<file path="src/rtl/count_load_pkg.sv">
// Shared types for the count/load command stage: FSM state encoding.
package count_load_pkg;

    localparam int unsigned STATE_W = 2;

    typedef enum logic [STATE_W-1:0] {
        ST_IDLE = 2'd0,
        ST_LOAD = 2'd1,
        ST_RUN  = 2'd2,
        ST_DONE = 2'd3
    } cl_state_e;

endpackage

</file>
<file path="src/rtl/cnt_cmd_fifo.sv">
// Show-ahead synchronous job FIFO; rdata always presents the head entry.
module cnt_cmd_fifo #(
    parameter  int unsigned W     = 8,
    parameter  int unsigned DEPTH = 2,
    localparam int unsigned AW    = $clog2(DEPTH)
) (
    input  logic         clk,
    input  logic         rst,
    input  logic         push,
    input  logic         pop,
    input  logic [W-1:0] wdata,
    output logic [W-1:0] rdata,
    output logic         full,
    output logic         empty,
    output logic [AW:0]  level
);

    localparam logic [AW:0] FULL_CNT = (AW+1)'(DEPTH);

    logic [W-1:0]  mem_q [DEPTH];
    logic [AW-1:0] wr_ptr_q, rd_ptr_q;
    logic [AW:0]   cnt_q;
    logic          do_push, do_pop;

    assign full    = (cnt_q == FULL_CNT);
    assign empty   = (cnt_q == '0);
    assign level   = cnt_q;
    assign rdata   = mem_q[rd_ptr_q];
    assign do_push = push && !full;
    assign do_pop  = pop && !empty;

    always_ff @(posedge clk or negedge rst) begin
        if (!rst) begin
            wr_ptr_q <= '0;
            rd_ptr_q <= '0;
            cnt_q    <= '0;
        end else begin
            if (do_push) wr_ptr_q <= wr_ptr_q + AW'(1);
            if (do_pop)  rd_ptr_q <= rd_ptr_q + AW'(1);
            case ({do_push, do_pop})
                2'b10:   cnt_q <= cnt_q + (AW+1)'(1);
                2'b01:   cnt_q <= cnt_q - (AW+1)'(1);
                default: cnt_q <= cnt_q;
            endcase
        end
    end

    // Storage needs no reset: an entry is only read after it has been written.
    always_ff @(posedge clk) begin
        if (do_push) mem_q[wr_ptr_q] <= wdata;
    end

endmodule

</file>
<file path="src/rtl/count_load_ctrl.sv">
// Command stage for a loadable up-counter: queues (start, term) jobs, pulses load,
// watches the counter until it reaches term, then pulses done.
module count_load_ctrl
    import count_load_pkg::*;
#(
    parameter  int unsigned WIDTH = 4,
    parameter  int unsigned DEPTH = 2,
    localparam int unsigned LW    = $clog2(DEPTH) + 1
) (
    input  logic             clk,
    input  logic             rst,
    input  logic             in_valid,
    output logic             in_ready,
    input  logic [WIDTH-1:0] in_start,
    input  logic [WIDTH-1:0] in_term,
    input  logic             abort,
    input  logic [WIDTH-1:0] cnt_q,
    output logic             load,
    output logic [WIDTH-1:0] d,
    output logic             busy,
    output logic             done,
    output logic [LW-1:0]    level,
    output cl_state_e        state_dbg
);

    // Handshake: a job is taken on any rising edge where in_valid && in_ready;
    // in_ready depends only on registered FIFO occupancy.
    typedef struct packed {
        logic [WIDTH-1:0] start;
        logic [WIDTH-1:0] term;
    } job_t;

    cl_state_e        state_q, state_d;
    logic [WIDTH-1:0] d_q, d_d;
    logic [WIDTH-1:0] term_q, term_d;
    logic             pop;
    logic             fifo_full, fifo_empty;
    job_t             head;
    job_t             wjob;

    assign wjob = '{start: in_start, term: in_term};

    cnt_cmd_fifo #(
        .W     (2 * WIDTH),
        .DEPTH (DEPTH)
    ) u_fifo (
        .clk   (clk),
        .rst   (rst),
        .push  (in_valid && !fifo_full),
        .pop   (pop),
        .wdata (wjob),
        .rdata (head),
        .full  (fifo_full),
        .empty (fifo_empty),
        .level (level)
    );

    always_comb begin
        state_d = state_q;
        pop     = 1'b0;
        unique case (state_q)
            ST_IDLE: begin
                if (!fifo_empty) begin
                    state_d = ST_LOAD;
                    pop     = 1'b1;
                end
            end
            ST_LOAD: state_d = abort ? ST_IDLE : ST_RUN;
            ST_RUN: begin
                if (abort)                 state_d = ST_IDLE;
                else if (cnt_q == term_q)  state_d = ST_DONE;
            end
            ST_DONE: state_d = ST_IDLE;
            default: state_d = ST_IDLE;
        endcase
    end

    // d and term are captured only on the IDLE->LOAD pop and held otherwise.
    assign d_d    = pop ? head.start : d_q;
    assign term_d = pop ? head.term  : term_q;

    always_ff @(posedge clk or negedge rst) begin
        if (!rst) begin
            state_q <= ST_IDLE;
            d_q     <= '0;
            term_q  <= '0;
        end else begin
            state_q <= state_d;
            d_q     <= d_d;
            term_q  <= term_d;
        end
    end

    assign in_ready  = !fifo_full;
    assign d         = d_q;
    assign load      = (state_q == ST_LOAD);
    assign busy      = (state_q == ST_LOAD) || (state_q == ST_RUN);
    assign done      = (state_q == ST_DONE);
    assign state_dbg = state_q;

endmodule

</file>
<file path="config.mk">
export PLATFORM = asap7
export DESIGN_NAME = count_load_ctrl
export DESIGN_NICKNAME = d
export VERILOG_FILES = /design/src/rtl/count_load_pkg.sv /design/src/rtl/cnt_cmd_fifo.sv /design/src/rtl/count_load_ctrl.sv
export SDC_FILE = /design/constraint.sdc
export NUM_CORES = 1
export LEC_CHECK = 0
export BUFFER_PORTS_ARGS = -buffer_cell BUFx2_ASAP7_75t_R
export CAP_MARGIN = 0
export CORE_MARGIN = 2
export CORE_UTILIZATION = 56
export CORNER = WC
export CTS_CLUSTER_DIAMETER = 50
export CTS_CLUSTER_SIZE = 8
export DETAILED_ROUTE_END_ITERATION = 16
export MAX_ROUTING_LAYER = M5
export PLACE_DENSITY = 0.81
export SLEW_MARGIN = 20
export SYNTH_ARGS = -nofsm -noshare
export SYNTH_HDL_FRONTEND = slang
export SYNTH_SLANG_ARGS = --single-unit
</file>
<file path="constraint.sdc">
# times in ps, capacitances in fF
create_clock -name clk -period 468 [get_ports clk]
set_clock_uncertainty 10 [all_clocks]
set_input_delay 70.2 -clock clk [delete_from_list [all_inputs] [get_ports clk]]
set_output_delay 70.2 -clock clk [all_outputs]
set_load 2 [all_outputs]
</file>
==> results.ini, run 1 <==
[run_status]
status=finished clean

[detailed_routing]
wire_per_inst_um=1.50
wl_m2_um=139
ant_nets=0
vias_per_cell=5.71
wl_m3_um=152
drc=0
wirelength_um=341
first_iter_violations=23
m4WireLength_um=38
vias=1296
drtPass1Iterations=3

[timing]
rsz0062_at_grt=no
hold_viol_final=0
report.final.slew_viol_count=0
relSlewSlack=0.506
fmax_ghz=2.43
min_period_over_period=0.881
max_slew.worst_pin.slew_ps=158
finalCriticalPeriod_ps=412
finalSetupViolations=0
fin_tns_setup_ps=0

[die]
die_w_um=10.1
rows=22
start_util=0.586
die_h_um=10.1
core_um2=35.9
die_area_um2=103
io_pins=28

[setup_path]
crit_required_ps=388
crit_arrival_ps=332
crit_type=reg2out
cp-end-kind=primary output
crit_path_start_kind=flop
path_max_fanout=7

[clocking]
clockBufferDepth=2
cts.repair.resized=0
cts_tree=done
cts_made_buffers=5
cts.sinks=30
insertion_delay_ps=74
clk_pin_slew_ps=43
cts_root_buf=BUFx2
ctsHtreeMaxLevel=2

[layout]
layout_commonest_cell=BUFx2
final-seq-area_um2=9.97
final_cells=227
final_cell_mix=BUFx2 (33), OA21x2 (18), AO21x1 (17), DFFHQNx1 (16)
drive_above_1_share=0.437
multiInputGateArea_um2=9.42
n_antenna_cell=0
area_delta_synth_final_pct=17.0
fillers=198
nets=198

[power]
seqPwrFrac=0.409
intPower_uw=218
power.switching_uw=118
clock_power_share=0.109
switching_share=0.351
power_density_nw_per_um2=13700
p_leak_nw=237
combPwrFrac=0.482
ir_drop_v=0.00405

[yosys]
syn_inst=140
netlist_area_um2=21.1
synth_warnings=1
yosysSeqAreaShare=0.473
syn_avg_cell_area_um2=0.150
ys_types=26
ys_seq_elements=30

[global_routing]
first_global_vias=1271
track_usage=0.0584
grt_overflow=0
grt_pass1_wl_um=580
grt_max_degree=17

[placed_design]
place_hpwl_um=272
io_buffer_count=27
dp.cells=218
gp_congestion=0.601

[min_path]
hp-class=in2async

[flow_run]
drv_cap=0

==> routing by layer <==
layer / global-route usage / vias to the layer above / part of all wire
M7: - / - / 0
M6: - / 0 / 0
M5: 0.0141 / 0 / 0.029
M4: 0.0278 / 16 / 0.11
M3: 0.0813 / 60 / 0.45
M2: 0.0969 / 696 / 0.41
M1: - / 524 / -
==> Yosys cell counts <==
cell          n  share of area
OA21x2       18          0.087
AO21x1       17          0.071
DFFHQNx1     16           0.22
DFFASRHQNx1  14           0.25
NAND2x1      13          0.054
NOR2x1       11          0.046
AND2x2       10          0.042
INVx1         9          0.019
XOR2x2        6          0.046
AOI21x1       5          0.028
BUFx6f        3          0.021
AND3x1        2         0.0083
AO21x2        2         0.0097
BUFx12f       2          0.025
AND2x4        1         0.0069
AND4x1        1         0.0048
AO211x2       1          0.011
AO221x1       1         0.0069
BUFx2         1         0.0035
INVx2         1         0.0028
INVx8         1         0.0069
NAND2x2       1         0.0069
NOR2x2        1         0.0069
OA211x2       1         0.0055
TIEHIx1       1         0.0021
XNOR2x2       1         0.0076
==> power groups by stage <==
stage / logic, mW / clock network, mW / registers, mW
3_3_place_gp: 0.160 / 0 / 0.139
3_5_place_dp: 0.163 / 0 / 0.140
4_1_cts: 0.164 / 0.0373 / 0.138
6_report: 0.162 / 0.0369 / 0.138
5_1_grt: 0.172 / 0.0392 / 0.140
2_1_floorplan: 0.158 / 0 / 0.132
==> logic make-up (layout without fill, tap and decap cells) <==
logic type,count (synthesis),after routing,share of synthesized area
buf+inv,17,47,0.0775
simple gates,40,40,0.175
compound gates,45,45,0.219
xor+xnor,7,7,0.0533
flops,30,30,0.473
other cells,1,14,0.00208
==> cell type report <==
| cell class | instances | share of cell area |
|---|---|---|
| well taps | 44 | 0.0521 |
| repair buffers | 28 | 0.0828 |
| flip-flops and latches | 30 | 0.405 |
| multi-input cells | 92 | 0.382 |
| tie cells | 14 | 0.0249 |
| inverters | 11 | 0.0243 |
| clock buffers | 8 | 0.0290 |
==> registers in the layout, indices dropped and copies added (netlist names) <==
| signal | flops |
|---|---|
| u_fifo.wr_ptr_q | 1 |
| u_fifo.mem_q | 16 |
| u_fifo.rd_ptr_q | 1 |
| d | 4 |
| u_fifo.level | 2 |
| term_q | 4 |
| state_dbg | 2 |
==> path summary, 6_finish.rpt <==
path	end	from	slack (ps)	depth (start not counted)
worst max-delay path	in_ready	u_fifo.level[0]	56	2
worst min-delay path	state_dbg[1]	rst	9	2
worst max register to register	d[1]	state_dbg[1]	89	4
worst min register to register	term_q[3]	u_fifo.mem_q[1][3]	84	2
max in group asynchronous	term_q[2]	rst	405	2
min in group clk	u_fifo.mem_q[0][7]	in_start[3]	14	2
==> critical path, stage by stage (launching register included) <==
cell,delay (ps)
DFFASRHQNx1,158
NAND2x1,55
BUFx2,45
==> through the flow <==
stage	area (um^2)	hold WS (ps)	power [mW]	setup slack, ps	util
6_report	24.6	8.81	0.337	55.8	0.686
3_3_place_gp	23.9	76.2	0.300	106	0.664
3_5_place_dp	23.9	76.5	0.303	94.8	0.664
5_1_grt	24.6	6.34	0.351	40.4	0.686
2_1_floorplan	21.6	32.0	0.290	115	-
4_1_cts	24.6	7.64	0.339	53.3	0.686
==> timing repair <==
action,in CTS,in global routing
setup buffers,0,0
hold buffers,1,0
endpoints found under the hold margin,14,0
Power figures use the tool's default switching activity.
==> run 2: changes to the inputs <==
- PLACE_DENSITY: 0.81 -> 0.79
==> results.ini, run 2 (synthesis gave the netlist of run 1 again) <==
[die]
rows=22  ; unchanged
io_pins=28  ; unchanged
core_um2=35.9  ; unchanged
die_h_um=10.1  ; unchanged
die_area_um2=103  ; unchanged
start_util=0.586  ; unchanged
die_w_um=10.1  ; unchanged

[flow_run]
drv_cap=0  ; unchanged

[timing]
min_period_over_period=0.891  ; +0.0103
rsz0062_at_grt=no
fin_tns_setup_ps=0  ; unchanged
fmax_ghz=2.40  ; -1.2%
max_slew.worst_pin.slew_ps=157  ; -1.08 ps
hold_viol_final=0  ; unchanged
relSlewSlack=0.509  ; +0.00338
worst_hold_slack_ps=6.27  ; -2.54 ps
report.final.slew_viol_count=0  ; unchanged
finalSetupViolations=0  ; unchanged
finalCriticalPeriod_ps=417  ; +4.84 ps

[min_path]
hp-class=in2async

[layout]
drive_above_1_share=0.437  ; unchanged
final_cell_mix=BUFx2 (34), OA21x2 (18), AO21x1 (17), DFFHQNx1 (16)
layout_commonest_cell=BUFx2
n_antenna_cell=0  ; unchanged
final_cells=227  ; unchanged
largest_reg_flops=16  ; unchanged
nets=198  ; unchanged
area_delta_synth_final_pct=17.4
max_flop_register=u_fifo.mem_q

[detailed_routing]
wl_m2_um=142  ; +2.2%
wl_m3_um=142  ; -6.6%
wirelength_um=342  ; +0.29%
ant_nets=0  ; unchanged
first_iter_violations=26  ; +13%
wire_per_inst_um=1.51  ; +0.29%
vias_per_cell=5.80  ; +1.5%
m4WireLength_um=42  ; +11%
vias=1316  ; +1.5%
drc=0  ; unchanged
drtPass1Iterations=2  ; -1

[clocking]
ctsHtreeMaxLevel=2  ; unchanged
cts_root_buf=BUFx2
cts_setup_buffers=0  ; unchanged
clk_pin_slew_ps=45  ; +2 ps
cts.sinks=30  ; unchanged
cts_tree=done
clockBufferDepth=2  ; unchanged
cts_made_buffers=5  ; unchanged
insertion_delay_ps=75  ; about the same

[power]
ir_drop_v=0.00407  ; +0.32%
power_density_nw_per_um2=13800  ; +1.2%
p_leak_nw=240  ; +1.2%
p_total_uw=342  ; +1.6%

[setup_path]
path_max_fanout=7  ; unchanged
crit_required_ps=388  ; about the same
crit_path_start_kind=flop
crit_arrival_ps=337  ; +5 ps
crit_type=reg2out
cp-end-kind=primary output

[placed_design]
gp_congestion=0.570  ; -5.0%
place_hpwl_um=269  ; -1.2%
dp.cells=218  ; unchanged
io_buffer_count=27  ; unchanged

[run_status]
status=finished clean

[global_routing]
first_global_vias=1237  ; -2.7%
grt_pass1_wl_um=562  ; -3.1%
grt_max_degree=17  ; unchanged
grt_overflow=0  ; unchanged
track_usage=0.0566  ; -0.00181

run 2: cell types whose count changed in the layout (fill, tap and decap cells not counted):
cell    change
BUFx10      +1
BUFx4f      -3
BUFx2       +1
BUFx8       +1
run 2: cell type report:
| type | instances | area (um^2) |
|---|---|---|
| fill | 185 | 11.2 |
| sequential | 30 | 9.97 |
| multi-input combinational | 92 | 9.42 |
| timing repair buffer | 28 | 2.04 |
| tap | 44 | 1.28 |
| clock buffer | 8 | 0.816 |
| tie | 14 | 0.612 |
| inverter | 11 | 0.598 |
run 2: worst paths after layout:
path,endpoint,from,slack [ps],cells past startpoint
setup / recovery,in_ready,u_fifo.level[0],51,2
hold / removal,state_dbg[1],rst,6,2
setup reg to reg,d[2],state_dbg[1],91,4
hold reg to reg,term_q[3],u_fifo.mem_q[1][3],82,2
max in group asynchronous,u_fifo.rd_ptr_q,rst,409,2
min in group clk,u_fifo.mem_q[0][0],in_term[0],15,2
run 2: routing by layer:
metal | GRT usage | share of wire
M2 | 0.0978 | 0.42
M7 | - | 0
M6 | - | 0
M5 | 0.0191 | 0.041
M4 | 0.0274 | 0.12
M3 | 0.0712 | 0.42
run 2: per-stage QoR:
stage / area (um^2) / worst slack, ps / utilization
global route: 24.7 / 40.2 / 0.689
finish: 24.7 / 51.0 / 0.689
CTS: 24.7 / 49.4 / 0.689
global placement: 23.9 / 106 / 0.664
detailed placement: 23.9 / 98.2 / 0.664
floorplan: 21.6 / 115 / -
run 2: power breakdown:
group	internal (mW)	leakage, nW	switching, mW
combinational	0.0900	141	0.0724
sequential	0.111	85.9	0.0269
clock	0.0227	13.2	0.0193
total	0.224	240	0.119
run 2: critical path, stage by stage (launching register included):
cell         delay [ps]
DFFASRHQNx1         159
NAND2x1              57
BUFx2                46
run 2: repair_timing:
item / CTS / global route
hold buffers: 1 / 0
gates resized for setup: 0 / 0
hold endpoints to repair: 14 / 0
==> run 3: changes to the inputs <==
- PLACE_DENSITY: 0.79 -> 0.86
==> results.ini, run 3 (synthesis gave the netlist of run 1 again) <==
[layout]
max_flop_register=u_fifo.mem_q
multiInputGateArea_um2=9.42  ; unchanged
nets=198  ; unchanged
layout_commonest_cell=BUFx2
area_delta_synth_final_pct=16.5
fillers=207  ; +12%
drive_above_1_share=0.437  ; unchanged
n_antenna_cell=0  ; unchanged
final_core_util=0.683  ; -0.00568
final-seq-area_um2=9.97  ; unchanged
final_cell_mix=BUFx2 (35), OA21x2 (18), AO21x1 (17), DFFHQNx1 (16)
largest_reg_flops=16  ; unchanged

[timing]
fin_tns_setup_ps=0  ; unchanged
finalCriticalPeriod_ps=411  ; -5.86 ps
max_slew.worst_pin.slew_ps=161  ; +3.56 ps
worst_hold_slack_ps=8.34  ; +2.07 ps
hold_viol_final=0  ; unchanged
rsz0062_at_grt=no
finalSetupViolations=0  ; unchanged
fmax_ghz=2.43  ; +1.4%
setup_slack_ps=56.8  ; +5.86 ps
min_period_over_period=0.879  ; -0.0125
report.final.slew_viol_count=0  ; unchanged
relSlewSlack=0.498  ; -0.0111

[die]
die_w_um=10.1  ; unchanged
die_area_um2=103  ; unchanged
core_um2=35.9  ; unchanged
rows=22  ; unchanged
die_h_um=10.1  ; unchanged
start_util=0.586  ; unchanged
io_pins=28  ; unchanged

[clocking]
cts_setup_buffers=0  ; unchanged
cts.repair.resized=0  ; unchanged
cts.sinks=30  ; unchanged
ctsHtreeMaxLevel=2  ; unchanged
clk_pin_slew_ps=42  ; -3 ps
cts_made_buffers=5  ; unchanged
cts_root_buf=BUFx2
insertion_delay_ps=73  ; -2 ps
clockBufferDepth=2  ; unchanged
cts_tree=done

[global_routing]
first_global_vias=1229  ; -0.65%
track_usage=0.0565  ; -0.000122
grt_overflow=0  ; unchanged
grt_max_degree=17  ; unchanged
grt_pass1_wl_um=559  ; -0.53%

[power]
p_leak_nw=235  ; -2.1%
power_density_nw_per_um2=13600  ; -2.1%
ir_drop_v=0.00408  ; +0.37%

[setup_path]
crit_type=reg2out
path_max_fanout=7  ; unchanged
crit_required_ps=388  ; about the same
rrSetupSlack_ps=94  ; +3 ps
crit_path_start_kind=flop
crit_arrival_ps=331  ; -6 ps
cp-end-kind=primary output

[run_status]
status=finished clean

[flow_run]
drv_cap=0  ; unchanged

[detailed_routing]
wire_per_inst_um=1.49  ; -1.2%
vias=1256  ; -4.6%
vias_per_cell=5.53  ; -4.6%
wl_m3_um=148  ; +4.2%
first_iter_violations=19  ; -27%
wirelength_um=338  ; -1.2%
wl_m2_um=139  ; -2.1%
ant_nets=0  ; unchanged
drtPass1Iterations=2  ; unchanged
drc=0  ; unchanged
m4WireLength_um=33  ; -21%
dr.max_layer_used=M5

[placed_design]
gp_congestion=0.593  ; +4.0%
dp_slack_ps=97.5  ; -0.654 ps
place_hpwl_um=274  ; +1.9%
io_buffer_count=27  ; unchanged

[min_path]
hp-class=in2async

-- run 3: cell types whose count changed in the layout (fill, tap and decap cells not counted) --
cell and change:
BUFx10 -1, BUFx2 +1, BUFx4 +1, BUFx8 -1
-- run 3: stage by stage --
stage	cell area [um^2]	cells	power, mW
after floorplan	21.6	153	0.290
after global placement	23.9	218	0.300
after detailed placement	23.9	218	0.303
after CTS	24.5	227	0.335
after global routing	24.5	227	0.346
final	24.5	227	0.333
-- run 3: worst paths after layout --
kind                                    startpoint              end  cells past startpoint
worst max register to register     u_fifo.level[0]             d[1]                      4
worst max-delay path               u_fifo.level[0]         in_ready                      2
worst min register to register  u_fifo.mem_q[1][2]        term_q[2]                      2
max in group asynchronous                      rst        term_q[1]                      2
min in group clk                             abort     state_dbg[1]                      3
worst min-delay path                           rst  u_fifo.rd_ptr_q                      2
-- run 3: area by class of cell --
| class | count | area share |
|---|---|---|
| tap | 44 | 0.0523 |
| multi-input combinational | 92 | 0.384 |
| tie | 14 | 0.0250 |
| clock buffer | 8 | 0.0250 |
| sequential | 30 | 0.406 |
| timing repair buffer | 28 | 0.0832 |
| inverter | 11 | 0.0244 |
-- run 3: critical path: stages, from the launching register on --
cell	delay, ps
DFFASRHQNx1	158
NAND2x1	55
BUFx2	45
-- run 3: per-layer routing --
layer	global-route usage	up-vias
M1	-	524
M2	0.0947	648
M3	0.0770	65
M4	0.0213	19
M5	0.0203	0
M6	-	0
M7	-	-
-- run 3: power breakdown --
part           switching, mW  internal [mW]  total [mW]
combinational         0.0719         0.0900       0.162
clock                 0.0181         0.0146      0.0327
sequential            0.0268          0.111       0.138
total                  0.117          0.216       0.333
-- run 3: what timing repair did --
item,CTS,global route
setup endpoints to repair,0,0
hold buffers,1,0
endpoints found under the hold margin,14,0
